This design was run with modified .lib files in place of the original ASAP7 PDK's. Gate delays, capacitances and power were changed (see the excerpt below), so these are not the results of the original ASAP7. The PDK's .lef, .gds and wire RC files are unchanged.

===== config.mk =====
export PLATFORM = asap7
export DESIGN_NAME = srpt_rank_calc
export DESIGN_NICKNAME = d
export VERILOG_FILES = /design/src/rtl/srpt_rank_calc.sv
export SDC_FILE = /design/constraint.sdc
export NUM_CORES = 1
export LEC_CHECK = 0
export BUFFER_PORTS_ARGS = -buffer_cell BUFx2_ASAP7_75t_R
export CORE_ASPECT_RATIO = 0.75
export CORE_UTILIZATION = 44
export CORNER = TC
export DETAILED_ROUTE_END_ITERATION = 6
export GPL_TIMING_DRIVEN = 1
export PLACE_DENSITY = 0.71
export SLEW_MARGIN = 20
export SYNTH_ARGS = -nofsm -noshare
export SYNTH_HDL_FRONTEND = slang
export SYNTH_SLANG_ARGS = --single-unit
export TC_NLDM_LIB_FILES = /design/modified/asap7sc7p5t_AO_RVT_TT_nldm_211120.lib /design/modified/asap7sc7p5t_INVBUF_RVT_TT_nldm_220122.lib /design/modified/asap7sc7p5t_OA_RVT_TT_nldm_211120.lib /design/modified/asap7sc7p5t_SIMPLE_RVT_TT_nldm_211120.lib /design/modified/asap7sc7p5t_SEQ_RVT_TT_nldm_220123.lib

===== constraint.sdc =====
# times in ps, capacitances in fF
create_clock -name clk -period 1880 [get_ports clk]
set_input_delay 564 -clock clk [delete_from_list [all_inputs] [get_ports clk]]
set_output_delay 564 -clock clk [all_outputs]
set_load 10 [all_outputs]

===== src/rtl/srpt_rank_calc.sv =====
// SRPT rank calculator: per-flow remaining-bytes table feeding
// rank_pipe insert requests through a one-entry output register.
module srpt_rank_calc #(
  parameter int NUM_FLOWS_BITS = 4,
  parameter int LEN_WIDTH      = 16,
  parameter int SIZE_WIDTH     = 32,
  parameter int RANK_WIDTH     = 16,
  parameter int META_WIDTH     = 16,
  parameter int RANK_CODE_BITS = 2,
  parameter logic [RANK_CODE_BITS-1:0] SRPT_OP = RANK_CODE_BITS'(0),
  parameter logic [RANK_CODE_BITS-1:0] FIFO_OP = RANK_CODE_BITS'(1)
) (
  input  logic                      clk,
  input  logic                      rst,
  input  logic                      in_valid,
  output logic                      in_ready,
  input  logic [NUM_FLOWS_BITS-1:0] in_flow_id,
  input  logic [LEN_WIDTH-1:0]      in_pkt_len,
  input  logic [SIZE_WIDTH-1:0]     in_flow_size,
  input  logic                      in_first,
  input  logic                      in_last,
  input  logic [META_WIDTH-1:0]     in_meta,
  input  logic                      busy,
  output logic                      insert,
  output logic [META_WIDTH-1:0]     meta_out,
  output logic [RANK_CODE_BITS-1:0] rank_op_out,
  output logic [RANK_WIDTH-1:0]     srpt_rank_out,
  output logic [15:0]               err_count
);

  localparam int NF = 1 << NUM_FLOWS_BITS;
  localparam logic [SIZE_WIDTH-1:0] RMAX =
    SIZE_WIDTH'({RANK_WIDTH{1'b1}});

  logic [SIZE_WIDTH-1:0]     rem_q [NF];
  logic [SIZE_WIDTH-1:0]     rem_d [NF];
  logic [NF-1:0]             vld_q, vld_d;
  logic                      pend_q, pend_d;
  logic [META_WIDTH-1:0]     meta_q, meta_d;
  logic [RANK_CODE_BITS-1:0] op_q, op_d;
  logic [RANK_WIDTH-1:0]     rank_q, rank_d;
  logic [15:0]               err_q, err_d;

  logic                      accept;
  logic                      known;
  logic [SIZE_WIDTH-1:0]     base;
  logic [SIZE_WIDTH-1:0]     len_ext;
  logic [SIZE_WIDTH-1:0]     rem_nxt;

  assign insert        = pend_q & ~busy;
  assign in_ready      = ~pend_q | ~busy;
  assign accept        = in_valid & in_ready;
  assign meta_out      = meta_q;
  assign rank_op_out   = op_q;
  assign srpt_rank_out = rank_q;
  assign err_count     = err_q;

  // Rank lookup, table update and output-register next state
  always_comb begin
    rem_d   = rem_q;
    vld_d   = vld_q;
    pend_d  = pend_q;
    meta_d  = meta_q;
    op_d    = op_q;
    rank_d  = rank_q;
    err_d   = err_q;
    base    = in_first ? in_flow_size : rem_q[in_flow_id];
    known   = in_first | vld_q[in_flow_id];
    len_ext = SIZE_WIDTH'(in_pkt_len);
    rem_nxt = (in_last || base < len_ext) ? '0 : base - len_ext;
    if (accept) begin
      pend_d = 1'b1;
      meta_d = in_meta;
      if (known) begin
        op_d   = SRPT_OP;
        rank_d = (base > RMAX) ? '1 : base[RANK_WIDTH-1:0];
        rem_d[in_flow_id] = rem_nxt;
        vld_d[in_flow_id] = ~in_last;
      end else begin
        op_d   = FIFO_OP;
        rank_d = '1;
        if (err_q != 16'hFFFF) err_d = err_q + 16'd1;
      end
    end else if (insert) begin
      pend_d = 1'b0;
    end
  end

  // State registers with synchronous reset
  always_ff @(posedge clk) begin
    if (rst) begin
      rem_q  <= '{default: '0};
      vld_q  <= '0;
      pend_q <= 1'b0;
      meta_q <= '0;
      op_q   <= '0;
      rank_q <= '0;
      err_q  <= '0;
    end else begin
      rem_q  <= rem_d;
      vld_q  <= vld_d;
      pend_q <= pend_d;
      meta_q <= meta_d;
      op_q   <= op_d;
      rank_q <= rank_d;
      err_q  <= err_d;
    end
  end

endmodule


===== asap7_excerpts/config.mk =====
# Excerpt of asap7/config.mk
# A value set with ?= is a default, which the design's own settings replace.
export DONT_USE_CELLS          = *x1p*_ASAP7* *xp*_ASAP7*
export DONT_USE_CELLS          += SDF* ICG*
export IO_PLACER_H             ?= M4
export IO_PLACER_V             ?= M5
export PLACE_DENSITY ?= 0.60
export MIN_ROUTING_LAYER       ?= M2
export MIN_CLK_ROUTING_LAYER   ?= M4
export MAX_ROUTING_LAYER       ?= M7

===== asap7_excerpts/tech.lef =====
# Excerpt of asap7/lef/asap7_tech_1x_201209.lef
LAYER M2
  TYPE ROUTING ;
  DIRECTION HORIZONTAL ;
  WIDTH 0.018 ;
  PITCH 0.045 0.036 ;
END M2
LAYER M3
  TYPE ROUTING ;
  DIRECTION VERTICAL ;
  PITCH 0.036 ;
  WIDTH 0.018 ;
END M3
LAYER M4
  TYPE ROUTING ;
  DIRECTION HORIZONTAL ;
  PITCH 0.048 ;
  WIDTH 0.024 ;
END M4
LAYER M5
  TYPE ROUTING ;
  DIRECTION VERTICAL ;
  PITCH 0.048 ;
  WIDTH 0.024 ;
END M5
LAYER M6
  TYPE ROUTING ;
  DIRECTION HORIZONTAL ;
  PITCH 0.064 ;
  WIDTH 0.032 ;
END M6
LAYER M7
  TYPE ROUTING ;
  DIRECTION VERTICAL ;
  PITCH 0.064 ;
  WIDTH 0.032 ;
  TYPE ROUTING ;
  DIRECTION VERTICAL ;
END M7
# Excerpt of asap7/lef/asap7sc7p5t_28_R_1x_220121a.lef
SITE asap7sc7p5t
  CLASS CORE ;
  SIZE 0.054 BY 0.270 ;
END asap7sc7p5t

===== asap7_excerpts/setRC.tcl =====
# Excerpt of asap7/setRC.tcl
# Resistance in kohm and capacitance in fF, per um of wire. Final timing uses extracted values instead.
set_layer_rc -layer M2 -resistance 4.62311E-02 -capacitance 1.84542E-01
set_layer_rc -layer M3 -resistance 3.63251E-02 -capacitance 1.53955E-01
set_layer_rc -layer M4 -resistance 2.03083E-02 -capacitance 1.89434E-01
set_layer_rc -layer M5 -resistance 1.93005E-02 -capacitance 1.71593E-01
set_layer_rc -layer M6 -resistance 1.18619E-02 -capacitance 1.76146E-01
set_layer_rc -layer M7 -resistance 1.25311E-02 -capacitance 1.47030E-01
set_wire_rc -signal -resistance 3.23151E-02 -capacitance 1.73323E-01
set_wire_rc -clock -resistance 5.13971E-02 -capacitance 1.44549E-01

===== asap7_excerpts/modified/cells.lib =====
/* Modified .lib (not the original ASAP7 values) */
/* An excerpt, not the whole library; the values are the modified ones that the flow read. Cells:
   for some kinds of gate, the type with the most instances after synthesis of the first run. It
   also covers part of the worst setup path after synthesis of the first run. Some of that path's
   arcs have their delay table, with only the index points near the path's slews and loads. Where
   several tables fit an arc's edges, the slowest sets its delay; tables that set no delay on this
   path are left out. The other tables are samples, cut to their first index points. All files have
   the units and conditions of the first. Everything else is left out. */
/* /design/modified/asap7sc7p5t_AO_RVT_TT_nldm_211120.lib (modified) */
library (asap7sc7p5t_AO_RVT_TT_nldm_211120) {
  delay_model : table_lookup;
  capacitive_load_unit (1,ff);
  leakage_power_unit : "1pW";
  time_unit : "1ps";
  voltage_unit : "1V";
  input_threshold_pct_fall : 50;
  input_threshold_pct_rise : 50;
  nom_voltage : 0.7;
  output_threshold_pct_fall : 50;
  output_threshold_pct_rise : 50;
  slew_lower_threshold_pct_fall : 10;
  slew_lower_threshold_pct_rise : 10;
  slew_upper_threshold_pct_fall : 90;
  slew_upper_threshold_pct_rise : 90;
  lu_table_template (delay_template_7x7_x1) {
    variable_1 : input_net_transition;
    variable_2 : total_output_net_capacitance;
  }
  cell (AO21x1_ASAP7_75t_R) {
    area : 0.08748;
    leakage_power () {
      value : 140.746;
    }
    pin (Y) {
      direction : output;
      function : "(A1 * A2) + (B)";
    }
    pin (A1) {
      direction : input;
      capacitance : 0.533784;
      rise_capacitance : 0.533784;
      fall_capacitance : 0.52558;
    }
    pin (A2) {
      direction : input;
      capacitance : 0.547219;
      rise_capacitance : 0.547219;
      fall_capacitance : 0.546826;
    }
    pin (B) {
      direction : input;
      capacitance : 0.547908;
      rise_capacitance : 0.54193;
      fall_capacitance : 0.547908;
    }
  }
  cell (AOI211x1_ASAP7_75t_R) {
    area : 0.17496;
    pin (Y) {
      direction : output;
      function : "(!A1 * !B * !C) + (!A2 * !B * !C)";
      timing () {
        related_pin : "C";
        timing_sense : negative_unate;
        timing_type : combinational;
        when : "(!A1 * A2 * !B)";
        cell_rise (delay_template_7x7_x1) {
          index_1 ("5, 10, 20");
          index_2 ("1.44, 2.88");
          values ( \
            "12.9874, 19.6501", \
            "14.0496, 20.7439", \
            "16.3669, 22.9568" \
          );
        }
      }
    }
    pin (A1) {
      direction : input;
      capacitance : 0.788498;
      rise_capacitance : 0.780827;
      fall_capacitance : 0.788498;
    }
    pin (A2) {
      direction : input;
      capacitance : 0.868856;
      rise_capacitance : 0.853703;
      fall_capacitance : 0.868856;
    }
    pin (B) {
      direction : input;
      capacitance : 0.845445;
      rise_capacitance : 0.832284;
      fall_capacitance : 0.845445;
    }
    pin (C) {
      direction : input;
      capacitance : 0.925622;
      rise_capacitance : 0.925622;
      fall_capacitance : 0.92497;
    }
  }
}
/* /design/modified/asap7sc7p5t_INVBUF_RVT_TT_nldm_220122.lib (modified) */
library (asap7sc7p5t_INVBUF_RVT_TT_nldm_211120) {
  lu_table_template (delay_template_7x7_x1) {
    variable_1 : input_net_transition;
    variable_2 : total_output_net_capacitance;
  }
  power_lut_template (power_template_7x7_x1) {
    variable_1 : input_transition_time;
    variable_2 : total_output_net_capacitance;
  }
  cell (BUFx2_ASAP7_75t_R) {
    area : 0.0729;
    leakage_power () {
      value : 121.419;
    }
    pin (Y) {
      direction : output;
      function : "A";
      internal_power () {
        related_pin : "A";
        rise_power (power_template_7x7_x1) {
          index_1 ("5, 10, 20");
          index_2 ("1.44, 2.88, 5.76");
          values ( \
            "0.119917, 0.125652, 0.13083", \
            "0.117402, 0.122661, 0.128525", \
            "0.112167, 0.115524, 0.119289" \
          );
        }
      }
    }
    pin (A) {
      direction : input;
      capacitance : 0.432766;
      rise_capacitance : 0.432766;
      fall_capacitance : 0.432726;
    }
  }
  cell (BUFx3_ASAP7_75t_R) {
    area : 0.08748;
    pin (Y) {
      direction : output;
      function : "A";
      timing () {
        related_pin : "A";
        timing_sense : positive_unate;
        timing_type : combinational;
        cell_fall (delay_template_7x7_x1) {
          index_1 ("10, 20");
          index_2 ("1.44, 2.88, 5.76, 11.52");
          values ( \
            "21.8162, 24.474, 28.9451, 36.8855", \
            "26.2068, 28.8413, 33.2876, 41.0266" \
          );
        }
      }
    }
    pin (A) {
      direction : input;
      capacitance : 0.509968;
      rise_capacitance : 0.509968;
      fall_capacitance : 0.509948;
    }
  }
  cell (INVx1_ASAP7_75t_R) {
    area : 0.04374;
    leakage_power () {
      value : 56.2747;
    }
    pin (Y) {
      direction : output;
      function : "!A";
      timing () {
        related_pin : "A";
        timing_sense : negative_unate;
        timing_type : combinational;
        cell_fall (delay_template_7x7_x1) {
          index_1 ("20, 40, 80, 160");
          index_2 ("0.72, 1.44, 2.88");
          values ( \
            "9.09549, 12.0369, 16.5615", \
            "11.9421, 16.0403, 22.1249", \
            "15.6218, 21.3461, 29.8769", \
            "20.2666, 28.115, 39.929" \
          );
        }
      }
    }
    pin (A) {
      direction : input;
      capacitance : 0.526939;
      rise_capacitance : 0.526939;
      fall_capacitance : 0.5267;
    }
  }
}
/* /design/modified/asap7sc7p5t_OA_RVT_TT_nldm_211120.lib (modified) */
library (asap7sc7p5t_OA_RVT_TT_nldm_211120) {
  lu_table_template (delay_template_7x7_x1) {
    variable_1 : input_net_transition;
    variable_2 : total_output_net_capacitance;
  }
  power_lut_template (power_template_7x7_x1) {
    variable_1 : input_transition_time;
    variable_2 : total_output_net_capacitance;
  }
  cell (OA211x2_ASAP7_75t_R) {
    area : 0.11664;
    leakage_power () {
      value : 144.186;
    }
    pin (Y) {
      direction : output;
      function : "(A1 * B * C) + (A2 * B * C)";
      internal_power () {
        related_pin : "C";
        when : "(!A1 * A2 * B)";
        rise_power (power_template_7x7_x1) {
          index_1 ("5, 10, 20");
          index_2 ("1.44, 2.88, 5.76");
          values ( \
            "0.125891, 0.130026, 0.13531", \
            "0.124573, 0.128801, 0.134447", \
            "0.123634, 0.127538, 0.132844" \
          );
        }
      }
    }
    pin (A1) {
      direction : input;
      capacitance : 0.429521;
      rise_capacitance : 0.425148;
      fall_capacitance : 0.429521;
    }
    pin (A2) {
      direction : input;
      capacitance : 0.454879;
      rise_capacitance : 0.454653;
      fall_capacitance : 0.454879;
    }
    pin (B) {
      direction : input;
      capacitance : 0.346555;
      rise_capacitance : 0.346555;
      fall_capacitance : 0.341043;
    }
    pin (C) {
      direction : input;
      capacitance : 0.35592;
      rise_capacitance : 0.35592;
      fall_capacitance : 0.348353;
    }
  }
  cell (OAI22x1_ASAP7_75t_R) {
    area : 0.1458;
    pin (Y) {
      direction : output;
      function : "(!A1 * !A2) + (!B1 * !B2)";
      timing () {
        related_pin : "B2";
        timing_sense : negative_unate;
        timing_type : combinational;
        when : "(A1 * A2 * !B1)";
        cell_rise (delay_template_7x7_x1) {
          index_1 ("10, 20");
          index_2 ("0.72, 1.44, 2.88");
          values ( \
            "12.5413, 15.1939, 20.4214", \
            "15.5574, 18.2295, 23.4059" \
          );
        }
      }
    }
    pin (A1) {
      direction : input;
      capacitance : 0.941838;
      rise_capacitance : 0.927714;
      fall_capacitance : 0.941838;
    }
    pin (A2) {
      direction : input;
      capacitance : 1.06322;
      rise_capacitance : 1.06322;
      fall_capacitance : 1.06154;
    }
    pin (B1) {
      direction : input;
      capacitance : 0.861298;
      rise_capacitance : 0.859821;
      fall_capacitance : 0.861298;
    }
    pin (B2) {
      direction : input;
      capacitance : 0.987175;
      rise_capacitance : 0.987175;
      fall_capacitance : 0.973544;
    }
  }
}
/* /design/modified/asap7sc7p5t_SIMPLE_RVT_TT_nldm_211120.lib (modified) */
library (asap7sc7p5t_SIMPLE_RVT_TT_nldm_211120) {
  lu_table_template (delay_template_7x7_x1) {
    variable_1 : input_net_transition;
    variable_2 : total_output_net_capacitance;
  }
  cell (AND2x2_ASAP7_75t_R) {
    area : 0.08748;
    leakage_power () {
      value : 158.773;
    }
    pin (Y) {
      direction : output;
      function : "(A * B)";
      timing () {
        related_pin : "A";
        timing_sense : positive_unate;
        timing_type : combinational;
        cell_rise (delay_template_7x7_x1) {
          index_1 ("5, 10");
          index_2 ("1.44, 2.88");
          values ( \
            "20.6027, 24.4018", \
            "21.8869, 25.6746" \
          );
        }
      }
    }
    pin (A) {
      direction : input;
      capacitance : 0.386661;
      rise_capacitance : 0.386661;
      fall_capacitance : 0.376082;
    }
    pin (B) {
      direction : input;
      capacitance : 0.421058;
      rise_capacitance : 0.42082;
      fall_capacitance : 0.421058;
    }
  }
  cell (FAx1_ASAP7_75t_R) {
    area : 0.20412;
    pin (CON) {
      direction : output;
      function : "(!A * !B) + (!A * !CI) + (!B * !CI)";
      timing () {
        related_pin : "B";
        timing_sense : negative_unate;
        timing_type : combinational;
        when : "(!A * CI)";
        cell_rise (delay_template_7x7_x1) {
          index_1 ("10, 20, 40");
          index_2 ("1.44, 2.88, 5.76");
          values ( \
            "27.8644, 39.2851, 61.7625", \
            "31.0582, 42.4856, 65.0766", \
            "37.3889, 48.8179, 71.462" \
          );
        }
      }
    }
    pin (SN) {
      direction : output;
      function : "(A * B * !CI) + (A * !B * CI) + (!A * B * CI) + (!A * !B * !CI)";
    }
    pin (A) {
      direction : input;
      capacitance : 1.75388;
      rise_capacitance : 1.75036;
      fall_capacitance : 1.75388;
    }
    pin (B) {
      direction : input;
      capacitance : 1.91684;
      rise_capacitance : 1.91603;
      fall_capacitance : 1.91684;
    }
    pin (CI) {
      direction : input;
      capacitance : 1.43468;
      rise_capacitance : 1.43261;
      fall_capacitance : 1.43468;
    }
  }
  cell (MAJx2_ASAP7_75t_R) {
    area : 0.13122;
    leakage_power () {
      value : 206.473;
    }
    pin (Y) {
      direction : output;
      function : "(A * B) + (A * C) + (B * C)";
    }
    pin (A) {
      direction : input;
      capacitance : 0.573713;
      rise_capacitance : 0.573364;
      fall_capacitance : 0.573713;
    }
    pin (B) {
      direction : input;
      capacitance : 1.0826;
      rise_capacitance : 1.07402;
      fall_capacitance : 1.0826;
    }
    pin (C) {
      direction : input;
      capacitance : 0.92065;
      rise_capacitance : 0.92065;
      fall_capacitance : 0.919851;
    }
  }
  cell (NAND2x1_ASAP7_75t_R) {
    area : 0.08748;
    leakage_power () {
      value : 65.6896;
    }
    pin (Y) {
      direction : output;
      function : "(!A) + (!B)";
      timing () {
        related_pin : "A";
        timing_sense : negative_unate;
        timing_type : combinational;
        cell_rise (delay_template_7x7_x1) {
          index_1 ("5, 10, 20");
          index_2 ("0.72, 1.44, 2.88");
          values ( \
            "7.1602, 9.2055, 13.1947", \
            "8.34382, 10.4563, 14.4322", \
            "10.868, 12.9406, 16.9658" \
          );
        }
      }
    }
    pin (A) {
      direction : input;
      capacitance : 1.15851;
      rise_capacitance : 1.15851;
      fall_capacitance : 1.11615;
    }
    pin (B) {
      direction : input;
      capacitance : 1.15869;
      rise_capacitance : 1.15695;
      fall_capacitance : 1.15869;
    }
  }
  cell (NOR2x1_ASAP7_75t_R) {
    area : 0.08748;
    leakage_power () {
      value : 72.2153;
    }
    pin (Y) {
      direction : output;
      function : "(!A * !B)";
    }
    pin (A) {
      direction : input;
      capacitance : 0.881197;
      rise_capacitance : 0.848094;
      fall_capacitance : 0.881197;
    }
    pin (B) {
      direction : input;
      capacitance : 0.895118;
      rise_capacitance : 0.895118;
      fall_capacitance : 0.892945;
    }
  }
  cell (NOR2x2_ASAP7_75t_R) {
    area : 0.1458;
    pin (Y) {
      direction : output;
      function : "(!A * !B)";
      timing () {
        related_pin : "B";
        timing_sense : negative_unate;
        timing_type : combinational;
        cell_fall (delay_template_7x7_x1) {
          index_1 ("10, 20");
          index_2 ("1.44, 2.88, 5.76");
          values ( \
            "9.26581, 11.7459, 16.6654", \
            "11.9218, 15.0945, 20.2168" \
          );
        }
      }
    }
    pin (A) {
      direction : input;
      capacitance : 1.6991;
      rise_capacitance : 1.63912;
      fall_capacitance : 1.6991;
    }
    pin (B) {
      direction : input;
      capacitance : 1.80473;
      rise_capacitance : 1.80473;
      fall_capacitance : 1.7983;
    }
  }
  cell (OR3x1_ASAP7_75t_R) {
    area : 0.08748;
    leakage_power () {
      value : 82.9807;
    }
    pin (Y) {
      direction : output;
      function : "(A) + (B) + (C)";
    }
    pin (A) {
      direction : input;
      capacitance : 0.473207;
      rise_capacitance : 0.473207;
      fall_capacitance : 0.47153;
    }
    pin (B) {
      direction : input;
      capacitance : 0.44245;
      rise_capacitance : 0.433394;
      fall_capacitance : 0.44245;
    }
    pin (C) {
      direction : input;
      capacitance : 0.442678;
      rise_capacitance : 0.432778;
      fall_capacitance : 0.442678;
    }
  }
  cell (OR5x1_ASAP7_75t_R) {
    area : 0.11664;
    pin (Y) {
      direction : output;
      function : "(A) + (B) + (C) + (D) + (E)";
      timing () {
        related_pin : "C";
        timing_sense : positive_unate;
        timing_type : combinational;
        cell_fall (delay_template_7x7_x1) {
          index_1 ("10, 20");
          index_2 ("0.72, 1.44");
          values ( \
            "29.5682, 32.5984", \
            "30.9284, 33.9682" \
          );
        }
      }
    }
    pin (A) {
      direction : input;
      capacitance : 0.413329;
      rise_capacitance : 0.413329;
      fall_capacitance : 0.412238;
    }
    pin (B) {
      direction : input;
      capacitance : 0.375734;
      rise_capacitance : 0.366525;
      fall_capacitance : 0.375734;
    }
    pin (C) {
      direction : input;
      capacitance : 0.374405;
      rise_capacitance : 0.364932;
      fall_capacitance : 0.374405;
    }
    pin (D) {
      direction : input;
      capacitance : 0.374909;
      rise_capacitance : 0.365633;
      fall_capacitance : 0.374909;
    }
    pin (E) {
      direction : input;
      capacitance : 0.404755;
      rise_capacitance : 0.394807;
      fall_capacitance : 0.404755;
    }
  }
  cell (TIELOx1_ASAP7_75t_R) {
    area : 0.04374;
    leakage_power () {
      value : 1.92048;
    }
    pin (L) {
      direction : output;
      function : "0";
    }
  }
  cell (XNOR2x2_ASAP7_75t_R) {
    area : 0.16038;
    leakage_power () {
      value : 272.018;
    }
    pin (Y) {
      direction : output;
      function : "(A * B) + (!A * !B)";
      timing () {
        related_pin : "A";
        timing_sense : positive_unate;
        timing_type : combinational;
        when : "B";
        cell_rise (delay_template_7x7_x1) {
          index_1 ("5, 10, 20");
          index_2 ("1.44, 2.88");
          values ( \
            "21.0035, 24.5481", \
            "22.1109, 25.655", \
            "24.2671, 27.7996" \
          );
        }
      }
    }
    pin (A) {
      direction : input;
      capacitance : 1.12828;
      rise_capacitance : 1.12334;
      fall_capacitance : 1.12828;
    }
    pin (B) {
      direction : input;
      capacitance : 1.0908;
      rise_capacitance : 1.0908;
      fall_capacitance : 0.969493;
    }
  }
}
/* /design/modified/asap7sc7p5t_SEQ_RVT_TT_nldm_220123.lib (modified) */
library (asap7sc7p5t_SEQ_RVT_TT_nldm_220123) {
  lu_table_template (delay_template_7x7) {
    variable_1 : input_net_transition;
    variable_2 : total_output_net_capacitance;
  }
  power_lut_template (passive_power_template_7x1) {
    variable_1 : input_transition_time;
  }
  cell (DFFHQNx1_ASAP7_75t_R) {
    area : 0.2916;
    leakage_power () {
      value : 319.334;
    }
    pin (QN) {
      direction : output;
      function : "IQN";
      timing () {
        related_pin : "CLK";
        timing_sense : non_unate;
        timing_type : rising_edge;
        cell_rise (delay_template_7x7) {
          index_1 ("5, 10");
          index_2 ("0.72, 1.44");
          values ( \
            "30.4756, 33.643", \
            "31.5973, 34.7683" \
          );
        }
      }
    }
    pin (CLK) {
      direction : input;
      capacitance : 0.389284;
      rise_capacitance : 0.389063;
      fall_capacitance : 0.389284;
      internal_power () {
        when : "(!D * !QN)";
        fall_power (passive_power_template_7x1) {
          index_1 ("5, 10");
          values ( \
            "0.31561, 0.313723" \
          );
        }
      }
    }
    pin (D) {
      direction : input;
      capacitance : 0.458234;
      rise_capacitance : 0.458234;
      fall_capacitance : 0.455679;
    }
    ff (IQN,IQNN) {
      clocked_on : "CLK";
      next_state : "!D";
    }
  }
}

# results with the modified .lib
Cells and area after synthesis of the first run, for the excerpt's cell types:

Instances and area
* DFFHQNx1: number 578, area of all instances 168.545 um^2
* BUFx2: number 506, area of all instances 36.887 um^2
* INVx1: number 428, area of all instances 18.721 um^2
* OA211x2: number 368, area of all instances 42.924 um^2
* NAND2x1: number 361, area of all instances 31.580 um^2
* AO21x1: number 239, area of all instances 20.908 um^2
* NOR2x1: number 143, area of all instances 12.510 um^2
* AND2x2: number 128, area of all instances 11.197 um^2
* OAI22x1: number 112, area of all instances 16.330 um^2
* BUFx3: number 68, area of all instances 5.949 um^2
* OR3x1: number 58, area of all instances 5.074 um^2
* XNOR2x2: number 39, area of all instances 6.255 um^2
* OR5x1: number 19, area of all instances 2.216 um^2
* MAJx2: number 11, area of all instances 1.443 um^2
* AOI211x1: number 5, area of all instances 0.875 um^2
* NOR2x2: number 3, area of all instances 0.437 um^2
* FAx1: number 1, area of all instances 0.204 um^2
* TIELOx1: number 1, area of all instances 0.044 um^2
* types not in the excerpt (31): number 636, area of all instances 75.962 um^2
* all cells: number 3704, area of all instances 458.060 um^2

Slew, load and delay along the worst setup path after synthesis of the first run:

No wires, ideal clock.

* path type: input port to flip-flop
* input arrival: 564.0 ps

Arcs
* BUFx6f: pins A->Y, transitions fall->fall, input transition 0.0 ps, load capacitance 6.01 fF, arc delay 19.6 ps, arrival at the output 583.6 ps
* BUFx6f: pins A->Y, transitions fall->fall, input transition 13.7 ps, load capacitance 8.47 fF, arc delay 27.4 ps, arrival at the output 611.0 ps
* BUFx6f: pins A->Y, transitions fall->fall, input transition 17.1 ps, load capacitance 7.14 fF, arc delay 27.8 ps, arrival at the output 638.7 ps
* BUFx3: pins A->Y, transitions fall->fall, input transition 15.3 ps, load capacitance 6.50 fF, arc delay 32.3 ps, arrival at the output 671.0 ps
* BUFx4f: pins A->Y, transitions fall->fall, input transition 22.8 ps, load capacitance 8.07 fF, arc delay 34.4 ps, arrival at the output 705.4 ps
* OA211x2: pins A2->Y, transitions fall->fall, input transition 21.8 ps, load capacitance 0.37 fF, arc delay 30.8 ps, arrival at the output 736.2 ps
* OR5x1: pins C->Y, transitions fall->fall, input transition 11.0 ps, load capacitance 0.97 fF, arc delay 30.8 ps, arrival at the output 766.9 ps
* OAI22x1: pins B2->Y, transitions fall->rise, input transition 12.1 ps, load capacitance 1.91 fF, arc delay 17.6 ps, arrival at the output 784.5 ps
* INVx1: pins A->Y, transitions rise->fall, input transition 26.6 ps, load capacitance 1.92 fF, arc delay 15.0 ps, arrival at the output 799.5 ps
* FAx1: pins B->CON, transitions fall->rise, input transition 17.0 ps, load capacitance 1.77 fF, arc delay 32.7 ps, arrival at the output 832.3 ps
* INVx1: pins A->Y, transitions rise->fall, input transition 50.7 ps, load capacitance 0.83 fF, arc delay 13.6 ps, arrival at the output 845.9 ps
* OA211x2: pins B->Y, transitions fall->fall, input transition 15.2 ps, load capacitance 1.34 fF, arc delay 35.2 ps, arrival at the output 881.1 ps
* [... 2 more ...]
* AOI211x1: pins C->Y, transitions fall->rise, input transition 10.8 ps, load capacitance 1.80 fF, arc delay 15.9 ps, arrival at the output 954.8 ps
* OA221x2: pins C->Y, transitions rise->rise, input transition 25.7 ps, load capacitance 0.91 fF, arc delay 23.3 ps, arrival at the output 978.0 ps
* OA211x2: pins A1->Y, transitions rise->rise, input transition 9.3 ps, load capacitance 0.94 fF, arc delay 23.7 ps, arrival at the output 1001.8 ps
* OA31x2: pins A3->Y, transitions rise->rise, input transition 11.4 ps, load capacitance 3.33 fF, arc delay 29.2 ps, arrival at the output 1031.0 ps
* OA211x2: pins A2->Y, transitions rise->rise, input transition 19.9 ps, load capacitance 0.97 fF, arc delay 26.3 ps, arrival at the output 1057.3 ps
* BUFx6f: pins A->Y, transitions rise->rise, input transition 11.4 ps, load capacitance 4.82 fF, arc delay 22.0 ps, arrival at the output 1079.3 ps
* NOR2x2: pins B->Y, transitions rise->fall, input transition 13.6 ps, load capacitance 3.10 fF, arc delay 13.3 ps, arrival at the output 1092.6 ps
* BUFx6f: pins A->Y, transitions fall->fall, input transition 21.2 ps, load capacitance 5.21 fF, arc delay 27.9 ps, arrival at the output 1120.5 ps
* OA21x2: pins B->Y, transitions fall->fall, input transition 12.9 ps, load capacitance 3.42 fF, arc delay 21.8 ps, arrival at the output 1142.3 ps
* BUFx4f: pins A->Y, transitions fall->fall, input transition 16.5 ps, load capacitance 4.30 fF, arc delay 27.5 ps, arrival at the output 1169.9 ps
* OA211x2: pins A1->Y, transitions fall->fall, input transition 14.2 ps, load capacitance 0.51 fF, arc delay 28.8 ps, arrival at the output 1198.7 ps
* BUFx3: pins A->Y, transitions fall->fall, input transition 11.4 ps, load capacitance 0.46 fF, arc delay 20.6 ps, arrival at the output 1219.3 ps

* arrival: 1219.3 ps
* data required time: 1876.5 ps
* setup slack: 657.2 ps

# results with the modified .lib
==> impl_metrics.py, run 1 <==
metrics = {
    "floorplanning": {
        "num_rows": 103,
        "initial_utilization": 0.4427,
        "die_area_mm2": 0.001175,
        "die_h_um": 29.94,
        "core_mm2": 0.001035,
        "die_x_um": 39.26,
        "io_pins": 126,
    },
    "cts": {
        "cts_tree": "built",
        "cts_setup_buffers": 0,
        "cts_root_buf": "BUFx8",
        "cts_buffer_depth": 3,
        "cts_sinks": 578,
        "cts_resized": 0,
        "cts_inserted_buffers": 35,
        "cts_htree_levels": 2,
        "cts.clk_slew.worst_paths_ps": 19,
        "insertion_delay_ps": 112,
        "postCtsHoldBufs": 0,
    },
    "worst_setup_path": {
        "worstPathMaxFanout": 54,
        "reg2reg_slack_ps": 1120,
        "crit_required_ps": 1979,
        "r2r_end": "rem_q[422]$_SDFFE_PP0P_",
        "cp-start-kind": "primary input",
        "path_class": "primary input to flip-flop",
        "r2r_cells": 20,
        "crit_arrival_ps": 1543,
        "crit_path_end_kind": "flip-flop",
        "reg2reg_from": "rem_q[288]$_SDFFE_PP0P_",
    },
    "logic_synthesis": {
        "synth_top_area_share": 0.3680,
        "synthAdderAreaFrac": 0.003597,
        "synth_comb_area_leader": "compound AO/OA/AOI/OAI gates",
        "syn_area_per_cell_um2": 0.1237,
        "synth.largest_area_cell": "DFFHQNx1",
        "synth-main-ff-cell": "DFFHQNx1",
        "synth-simple-area-share": 0.1719,
        "synthXorXnorAreaFrac": 0.01611,
        "synthArstFlopShare": 0,
        "syn_area_um2": 458.1,
        "ys_seq_elements": 578,
        "ys_seq_area_frac": 0.3680,
        "syn_inst": 3704,
        "syn-num-nets": 3779,
        "synth_cell_types": 49,
        "synth_compound_area_frac": 0.2920,
        "synth_area_leaders": "DFFHQNx1, OA211x2, BUFx2",
        "synth_warnings": 1,
    },
    "global_route": {
        "grt_overflow": 0,
        "grt_pass1_vias": 26560,
        "grt_pass1_wl_um": 17010,
        "grtUsageTotal": 0.1181,
        "grt_max_degree": 159,
    },
    "timing": {
        "rsz0062_at_grt": "false",
        "setup-tns-final_ps": 0,
        "period_minus_slack_ps": 1444,
        "fin_crit_sh": 0.7679,
        "tightest_slew_ps": 285.6,
        "fmax_ghz": 0.6926,
        "fin_ws_ps": 436.3,
        "max-slew-margin-rel": 0.1075,
        "skew_ps": 12.59,
        "slew_violations": 0,
        "hold_violations": 0,
        "finalSetupViolCount": 0,
        "hold_slack_ps": 33.62,
    },
    "power_and_ir_drop": {
        "p_per_area_mw_per_mm2": 1187,
        "cellLeakagePower_nw": 444.7,
        "irDropWorstVdd_uv": 699.9,
    },
    "min_path": {
        "hp-class": "flip-flop to flip-flop",
        "holdPathStages": 1,
        "min_to": "rem_q[444]$_SDFFE_PP0P_",
        "min_from": "rem_q[444]$_SDFFE_PP0P_",
    },
    "place": {
        "dp_cells": 3508,
        "gp_congestion": 0.5963,
        "pre_cts_ws_ps": 370.5,
        "hpwl_um": 7683,
        "port_buffers": 124,
    },
    "routing": {
        "wl_m4_um": 2089,
        "vias_per_cell": 9.157,
        "vias": 32680,
        "antenna_left": 0,
        "drc_errors": 0,
        "wl_m2_um": 4562,
        "drt_pass1_iterations": 4,
        "drtIter0Drc": 1243,
        "routed-wl-m3_um": 5231,
        "wl_um": 12040,
        "wl_per_cell_um": 3.374,
    },
    "layout": {
        "diodes": 0,
        "drive_above_1_share": 0.2999,
        "seq_area_um2": 168.5,
        "fin_cells": 3569,
        "multi_input_area_um2": 221.5,
        "syn_to_final_growth_pct": -3.310,
        "fillCellCount": 4894,
        "nets": 3364,
    },
    "run_status": {
        "status": "finished clean",
    },
    "job": {
        "cap_violations": 0,
    },
}
## synthesized netlist by cell type, types with 6 or more instances
master,number
AND2x2,128
AND3x1,74
AO21x1,239
AO221x1,23
AO22x1,22
AO32x1,145
AOI21x1,14
AOI22x1,13
BUFx12f,10
BUFx2,506
BUFx3,68
BUFx4f,8
BUFx6f,18
DFFHQNx1,578
INVx1,428
MAJx2,11
NAND2x1,361
NOR2x1,143
NOR3x1,6
OA211x2,368
OA21x2,118
OA22x2,26
OA31x2,7
OAI21x1,43
OAI22x1,112
OR2x2,44
OR3x1,58
OR4x1,19
OR5x1,19
XNOR2x2,39
XOR2x2,7
## cell usage in the layout, fill, tap and decap left out, types with 4 or more instances in the layout
| cell | n |
|---|---|
| AND2x2 | 128 |
| AND2x4 | 5 |
| AND3x1 | 74 |
| AND4x1 | 4 |
| AND5x1 | 5 |
| AO211x2 | 5 |
| AO21x1 | 239 |
| AO221x1 | 23 |
| AO22x1 | 22 |
| AO32x1 | 145 |
| AOI211x1 | 5 |
| AOI21x1 | 14 |
| AOI221x1 | 4 |
| AOI22x1 | 13 |
| BUFx16f | 34 |
| BUFx2 | 127 |
| BUFx3 | 25 |
| BUFx6f | 8 |
| BUFx8 | 6 |
| DFFHQNx1 | 578 |
| INVx1 | 426 |
| INVx2 | 5 |
| INVx4 | 5 |
| MAJx2 | 11 |
| NAND2x1 | 361 |
| NOR2x1 | 143 |
| NOR3x1 | 6 |
| OA211x2 | 368 |
| OA21x2 | 118 |
| OA22x2 | 26 |
| OA31x2 | 7 |
| OAI21x1 | 43 |
| OAI22x1 | 112 |
| OR2x2 | 44 |
| OR3x1 | 58 |
| OR4x1 | 19 |
| OR5x1 | 19 |
| XNOR2x2 | 39 |
| XOR2x2 | 7 |
## power by group
group          switching (mW)  total (mW)  internal, mW
sequential            0.00288       0.207         0.204
clock                   0.116       0.209        0.0934
combinational          0.0793       0.110        0.0302
## flip-flops by register name, summed over array words and instances (netlist names)
| name | cells |
|---|---|
| vld_q | 16 |
| pend_q | 1 |
| meta_out | 16 |
| err_count | 16 |
| srpt_rank_out | 16 |
| rank_op_out | 1 |
| rem_q | 512 |
## cell families after synthesis
family | Yosys count
buffers and inverters | 1040
other | 1
adder cells (fa/ha/maj) | 12
XOR/XNOR | 46
flip-flops | 578
AO/OA/AOI/OAI | 1153
AND/OR/NAND/NOR | 874
## critical path, cell delays in order
cell and delay (ps):
BUFx2 66, INVx2 102, AND3x1 82, OA211x2 56, OR5x1 31, OAI22x1 22, INVx1 20, FAx1 38
INVx1 15, OA211x2 37, OA211x2 34, AO221x1 26, AOI211x1 24, OA221x2 28, OA211x2 25, OA31x2 33
OA211x2 49, NOR2x2 73, BUFx3 79, AND2x2 55, OA211x2 37
## final cells by class
type | count | share of cell area
clock buffer | 45 | 0.02676
clock inverter | 14 | 0.003094
inverter | 429 | 0.04260
multi-input combinational | 2085 | 0.5002
sequential | 578 | 0.3806
tap | 258 | 0.01699
tie | 1 | 0.00009876
timing repair buffer | 159 | 0.02973
## worst max path at each step
stage	end	depth (start not counted)	slack, ps	from
after detailed placement	rem_q[422]$_SDFFE_PP0P_	21	371	in_flow_id[1]
after global routing	rem_q[422]$_SDFFE_PP0P_	21	427	in_flow_id[1]
after global placement	rem_q[390]$_SDFFE_PP0P_	21	390	in_flow_id[1]
after floorplan	rem_q[128]$_SDFFE_PP0P_	26	657	in_flow_id[0]
after CTS	rem_q[422]$_SDFFE_PP0P_	21	481	in_flow_id[1]
final	rem_q[422]$_SDFFE_PP0P_	21	436	in_flow_id[1]
## per-layer routing
| layer | vias to the layer above | global-route usage | part of all wire |
|---|---|---|---|
| M7 | - | 0 | 0 |
| M2 | 17980 | 0.3121 | 0.38 |
| M5 | 2 | 0.01175 | 0.013 |
| M1 | 11600 | - | - |
| M3 | 2878 | 0.2112 | 0.43 |
| M6 | 0 | 0 | 0 |
| M4 | 221 | 0.04539 | 0.17 |
## metrics by stage
step           utilization  power (mW)  area (um2)
2_1_floorplan            -      0.3055       458.1
3_3_place_gp        0.4146      0.3209       429.0
3_5_place_dp        0.4146      0.3210       429.0
4_1_cts             0.4274      0.5230       442.3
5_1_grt             0.4280      0.5386       442.9
6_report            0.4280      0.5255       442.9
No activity file was read; power rests on OpenSTA's default activity.
==> inputs of run 2 (changes only) <==
--- a/config.mk
+++ b/config.mk
@@ -11,7 +11,7 @@
 export CORNER = TC
 export DETAILED_ROUTE_END_ITERATION = 6
 export GPL_TIMING_DRIVEN = 1
-export PLACE_DENSITY = 0.71
+export PLACE_DENSITY = 0.73
 export SLEW_MARGIN = 20
 export SYNTH_ARGS = -nofsm -noshare
 export SYNTH_HDL_FRONTEND = slang
==> constraint.sdc (replaced) <==
# times in ps, capacitances in fF
create_clock -name clk -period 1238 [get_ports clk]
set_input_delay 371.4 -clock clk [delete_from_list [all_inputs] [get_ports clk]]
set_output_delay 371.4 -clock clk [all_outputs]
set_load 10 [all_outputs]
# results with the modified .lib
==> impl_metrics.py, run 2 (synthesis gave the netlist of run 1 again) <==
metrics = {
    "layout": {
        "drive_above_1_share": 0.3029,
        "largest_register_ffs": 512,
        "seq_area_um2": 168.5,
        "mostFrequentLayoutCells": "DFFHQNx1, INVx1, OA211x2, NAND2x1, AO21x1",
        "mostFrequentLayoutCell": "DFFHQNx1",
        "nets": 3376,
        "fillCellCount": 4808,
        "registers.top_by_ff_count": "rem_q",
        "syn_to_final_growth_pct": -3.072,
        "multi_input_area_um2": 221.5,
        "final_util": 0.4291,
        "diodes": 0,
    },
    "place": {
        "port_buffers": 124,
        "pre_cts_ws_ps": 74.74,
        "gp_congestion": 0.6009,
        "hpwl_um": 7778,
    },
    "cts": {
        "cts_tree": "built",
        "cts_resized": 0,
        "cts_htree_levels": 2,
        "postCtsHoldBufs": 0,
        "cts.clk_slew.worst_paths_ps": 17,
        "cts_inserted_buffers": 34,
        "cts_buffer_depth": 3,
        "cts_root_buf": "BUFx8",
        "insertion_delay_ps": 114,
        "cts_setup_buffers": 0,
        "cts_sinks": 578,
    },
    "worst_setup_path": {
        "path_class": "primary input to flip-flop",
        "crit_required_ps": 1337,
        "critical_path.max_stage_delay_ps": 89,
        "crit_path_end_kind": "flip-flop",
        "crit_arrival_ps": 1182,
        "crit_path_frequent_cell": "OA211x2",
        "crit_path_cell_trace": "BUFx2 > INVx2 > AND2x2 > OA211x2 > OR5x1 > OAI22x1 > INVx1 > FAx1 > INVx1 > OA211x2 > OA211x2 > AO221x1 > AOI211x1 > OA221x2 > OA211x2 > OA31x2 > OA211x2 > NOR2x2 > BUFx3 > AND3x1 > INVx1 > OAI22x1",
        "cp-start-kind": "primary input",
        "critPathSlowestCell": "NOR2x2",
        "r2r_cells": 21,
        "worstPathMaxFanout": 60,
        "crit_cells": 22,
        "crit_buf_inv": 6,
        "crit_family": "compound AO/OA/AOI/OAI gates",
    },
    "timing": {
        "hold_violations": 0,
        "fin_ws_ps": 155.1,
        "setup-tns-final_ps": 0,
        "fin_crit_sh": 0.8747,
        "skew_ps": 11.73,
        "rsz0062_at_grt": "false",
        "max-slew-margin-rel": 0.2266,
        "tightest_slew_ps": 247.5,
        "finalSetupViolCount": 0,
        "slew_violations": 0,
        "period_minus_slack_ps": 1083,
        "fmax_ghz": 0.9234,
    },
    "global_route": {
        "grt_max_degree": 119,
        "grtUsageTotal": 0.1179,
        "grt_overflow": 0,
        "grt_pass1_vias": 26710,
        "grt_pass1_wl_um": 17010,
    },
    "routing": {
        "drtIter0Drc": 1102,
        "wl_m4_um": 2261,
        "drt_pass1_iterations": 5,
        "routed-wl-m3_um": 5237,
        "wl_per_cell_um": 3.369,
        "antenna_left": 0,
        "wl_um": 12070,
        "vias": 32850,
        "drc_errors": 0,
        "vias_per_cell": 9.169,
        "wl_m2_um": 4349,
    },
    "floorplanning": {
        "io_pins": 126,
        "initial_utilization": 0.4427,
        "die_area_mm2": 0.001175,
        "die_x_um": 39.26,
        "core_mm2": 0.001035,
        "die_h_um": 29.94,
        "num_rows": 103,
    },
    "power_and_ir_drop": {
        "irDropWorstVdd_uv": 1076,
        "p_per_area_mw_per_mm2": 1782,
        "cellLeakagePower_nw": 445.7,
    },
    "min_path": {
        "holdPathStages": 1,
        "hp-class": "flip-flop to flip-flop",
    },
    "run_status": {
        "status": "finished clean",
    },
    "job": {
        "cap_violations": 0,
    },
}
==> run 2: changes by cell type in the layout (fill, tap and decap cells not counted) <==
| cell | change |
|---|---|
| BUFx16f | -3 |
| BUFx2 | +4 |
| BUFx3 | +13 |
| BUFx4f | +3 |
| CKINVDCx11 | +1 |
| CKINVDCx5p33 | -1 |
| CKINVDCx6p67 | +2 |
| INVx3 | -2 |
| INVx5 | -1 |
| INVx6 | -2 |
==> run 2: per-stage QoR <==
step,power (mW),hold WS (ps),area [um2],std cells
final,0.7913,33.67,444.0,3583
after global routing,0.8097,34.38,444.0,3583
after CTS,0.7859,33.80,443.3,3581
after detailed placement,0.4874,33.68,430.2,3521
after global placement,0.4874,33.46,430.2,3521
after floorplan,0.4637,32.58,458.1,3704
==> run 2: worst reg2reg max path, stage delays in order, from the launching register on <==
cell and delay [ps]:
DFFHQNx1 39, NOR2x1 16, AO21x1 25, AOI22x1 12, AND5x1 42, AO32x1 30, INVx1 16, FAx1 32
INVx1 15, OA211x2 37, OA211x2 34, AO221x1 27, AOI211x1 23, OA221x2 27, OA211x2 25, OA31x2 31
OA211x2 50, NOR2x2 91, BUFx3 78, AND3x1 39, INVx1 20, OAI22x1 13
==> run 2: worst paths after layout <==
path	start	endpoint	slack (ps)
setup / recovery	in_flow_id[1]	rem_q[313]$_SDFFE_PP0P_	155
hold / removal	rem_q[442]$_SDFFE_PP0P_	rem_q[442]$_SDFFE_PP0P_	34
hold reg to reg	rem_q[442]$_SDFFE_PP0P_	rem_q[442]$_SDFFE_PP0P_	34
setup reg to reg	rem_q[288]$_SDFFE_PP0P_	rem_q[313]$_SDFFE_PP0P_	502
==> run 2: power breakdown <==
part	switching, mW	internal [mW]	total, mW	leakage [nW]
clock network	0.175	0.135	0.310	16.9
logic	0.121	0.0461	0.167	253
registers	0.00442	0.309	0.314	176
==> run 2: area by class of cell <==
class / count / share of cell area
timing repair buffer: 172 / 0.03221
inverter: 429 / 0.04249
clock inverter: 11 / 0.003711
tap: 258 / 0.01694
clock buffer: 49 / 0.02598
multi-input combinational: 2085 / 0.4990
sequential: 578 / 0.3796
tie: 1 / 0.00009852
==> run 2: per-layer routing <==
metal	global-route usage	part of all wire
M2	0.3020	0.36
M3	0.2130	0.43
M7	0	0
M5	0.01484	0.018
M6	0	0.000083
M4	0.05030	0.19
==> inputs of run 3 (changes only) <==
--- a/config.mk
+++ b/config.mk
@@ -11,7 +11,7 @@
 export CORNER = TC
 export DETAILED_ROUTE_END_ITERATION = 6
 export GPL_TIMING_DRIVEN = 1
-export PLACE_DENSITY = 0.73
+export PLACE_DENSITY = 0.71
 export SLEW_MARGIN = 20
 export SYNTH_ARGS = -nofsm -noshare
 export SYNTH_HDL_FRONTEND = slang
==> constraint.sdc (replaced) <==
# times in ps, capacitances in fF
create_clock -name clk -period 1192 [get_ports clk]
set_input_delay 357.6 -clock clk [delete_from_list [all_inputs] [get_ports clk]]
set_output_delay 357.6 -clock clk [all_outputs]
set_load 10 [all_outputs]
# results with the modified .lib
==> impl_metrics.py, run 3 (synthesis gave the netlist of run 1 again) <==
metrics = {
    "run_status": {
        "status": "finished clean",
    },
    "layout": {
        "mostFrequentLayoutCells": "DFFHQNx1, INVx1, OA211x2, NAND2x1, AO21x1",
        "final_util": 0.4315,
        "largest_register_ffs": 512,
        "mostFrequentLayoutCell": "DFFHQNx1",
        "syn_to_final_growth_pct": -2.534,
        "diodes": 0,
        "drive_above_1_share": 0.3062,
        "nets": 3390,
        "registers.top_by_ff_count": "rem_q",
    },
    "place": {
        "pre_cts_ws_ps": 47.67,
        "gp_congestion": 0.6015,
        "hpwl_um": 7953,
        "port_buffers": 124,
    },
    "cts": {
        "cts.clk_slew.worst_paths_ps": 18,
        "cts_buffer_depth": 3,
        "cts_root_buf": "BUFx8",
        "cts_tree": "built",
        "insertion_delay_ps": 116,
        "cts_htree_levels": 2,
        "cts_setup_buffers": 0,
        "cts_inserted_buffers": 35,
        "cts_sinks": 578,
        "cts_resized": 0,
        "postCtsHoldBufs": 0,
    },
    "min_path": {
        "hp-class": "flip-flop to flip-flop",
    },
    "routing": {
        "vias": 33270,
        "wl_m4_um": 2248,
        "drt_pass1_iterations": 5,
        "antenna_left": 0,
        "vias_per_cell": 9.245,
        "drc_errors": 0,
        "drtIter0Drc": 992,
        "routed-wl-m3_um": 5242,
        "wl_m2_um": 4520,
        "wl_per_cell_um": 3.390,
        "wl_um": 12200,
    },
    "worst_setup_path": {
        "cp-start-kind": "primary input",
        "crit_required_ps": 1294,
        "critPathSlowestCell": "INVx2",
        "reg2reg_slack_ps": 514,
        "crit_path_frequent_cell": "OA211x2",
        "critical_path.max_stage_delay_ps": 66,
        "crit_path_cell_trace": "BUFx2 > INVx2 > BUFx6f > OA211x2 > OA21x2 > NOR2x1 > AO32x1 > INVx1 > FAx1 > INVx1 > OA211x2 > OA211x2 > AO221x1 > AOI211x1 > OA221x2 > OA211x2 > OA31x2 > OA211x2 > NOR2x2 > BUFx6f > AND2x2 > OA211x2",
        "worstPathMaxFanout": 35,
        "path_class": "primary input to flip-flop",
        "crit_arrival_ps": 1174,
        "crit_path_end_kind": "flip-flop",
    },
    "power_and_ir_drop": {
        "combPwrFrac": 0.208,
        "pwr-share-seq": 0.389,
        "cellLeakagePower_nw": 450.0,
        "irDropWorstVdd_uv": 1435,
        "p_per_area_mw_per_mm2": 1874,
        "clock_power_share": 0.403,
        "switching_share": 0.3866,
        "switching_power_mw": 0.3234,
        "p_int_mw": 0.5128,
    },
    "floorplanning": {
        "core_mm2": 0.001035,
        "io_pins": 126,
        "num_rows": 103,
        "die_area_mm2": 0.001175,
        "initial_utilization": 0.4427,
        "die_x_um": 39.26,
        "die_h_um": 29.94,
    },
    "timing": {
        "tightest_slew_ps": 303.5,
        "hold_violations": 0,
        "skew_ps": 12.41,
        "finalSetupViolCount": 0,
        "fmax_ghz": 0.9322,
        "slew_violations": 0,
        "setup-tns-final_ps": 0,
        "hold_slack_ps": 33.59,
        "max-slew-margin-rel": 0.05159,
        "fin_ws_ps": 119.3,
        "rsz0062_at_grt": "false",
        "period_minus_slack_ps": 1073,
        "fin_crit_sh": 0.8999,
    },
    "job": {
        "cap_violations": 0,
    },
    "global_route": {
        "grt_pass1_wl_um": 17230,
        "grtUsageTotal": 0.1193,
        "grt_pass1_vias": 26990,
        "grt_max_degree": 121,
        "grt_overflow": 0,
    },
}
[run 3: changes by cell type in the layout (fill, tap and decap cells not counted), moves of 3 or more]
| cell | before | now |
|---|---|---|
| BUFx2 | 131 | 125 |
| BUFx3 | 38 | 45 |
| INVx5 | 0 | 3 |
| BUFx6f | 8 | 13 |
[run 3: path summary, 6_finish.rpt]
check | from | cells past startpoint | endpoint
setup / recovery | in_flow_id[1] | 22 | rem_q[393]$_SDFFE_PP0P_
hold / removal | rem_q[303]$_SDFFE_PP0P_ | 1 | rem_q[303]$_SDFFE_PP0P_
setup reg to reg | rem_q[96]$_SDFFE_PP0P_ | 21 | rem_q[168]$_SDFFE_PP0P_
hold reg to reg | rem_q[303]$_SDFFE_PP0P_ | 1 | rem_q[303]$_SDFFE_PP0P_
[run 3: power by group through the flow]
stage,Combinational (mW),Clock (mW),Sequential [mW]
global route,0.179,0.351,0.325
global placement,0.169,0,0.337
detailed placement,0.169,0,0.338
floorplan,0.145,0,0.337
finish,0.174,0.337,0.326
CTS,0.170,0.335,0.326
[run 3: layout make-up]
class	count	area [um2]
timing repair buffer	185	15.97
tie	1	0.04374
sequential	578	168.5
inverter	429	18.87
multi-input combinational	2085	221.5
clock inverter	21	2.799
fill	4886	588.2
tap	258	7.523
clock buffer	42	11.18
[run 3: critical path, delay by kind of cell]
kind / cells / cell delay [ps]
buffers and inverters: 6 / 246
adder cells (fa/ha/maj): 1 / 31
AND/OR/NAND/NOR: 3 / 111
AO/OA/AOI/OAI: 12 / 390
[run 3: layer usage]
layer / track usage / up-vias / share of wire
M1: - / 11660 / -
M2: 0.3136 / 18220 / 0.37
M3: 0.2121 / 3153 / 0.43
M4: 0.04913 / 225 / 0.18
M5: 0.01192 / 15 / 0.013
M6: 0.001264 / 3 / 0.0016
M7: 0 / - / 0.00025
[run 3: through the flow]
stage          cell area [um2]  instances  power, mW
5_1_grt                  446.5       3599     0.8560
3_5_place_dp             431.5       3533     0.5067
2_1_floorplan            458.1       3704     0.4815
6_report                 446.5       3599     0.8367
4_1_cts                  445.5       3596     0.8309
3_3_place_gp             431.5       3533     0.5066
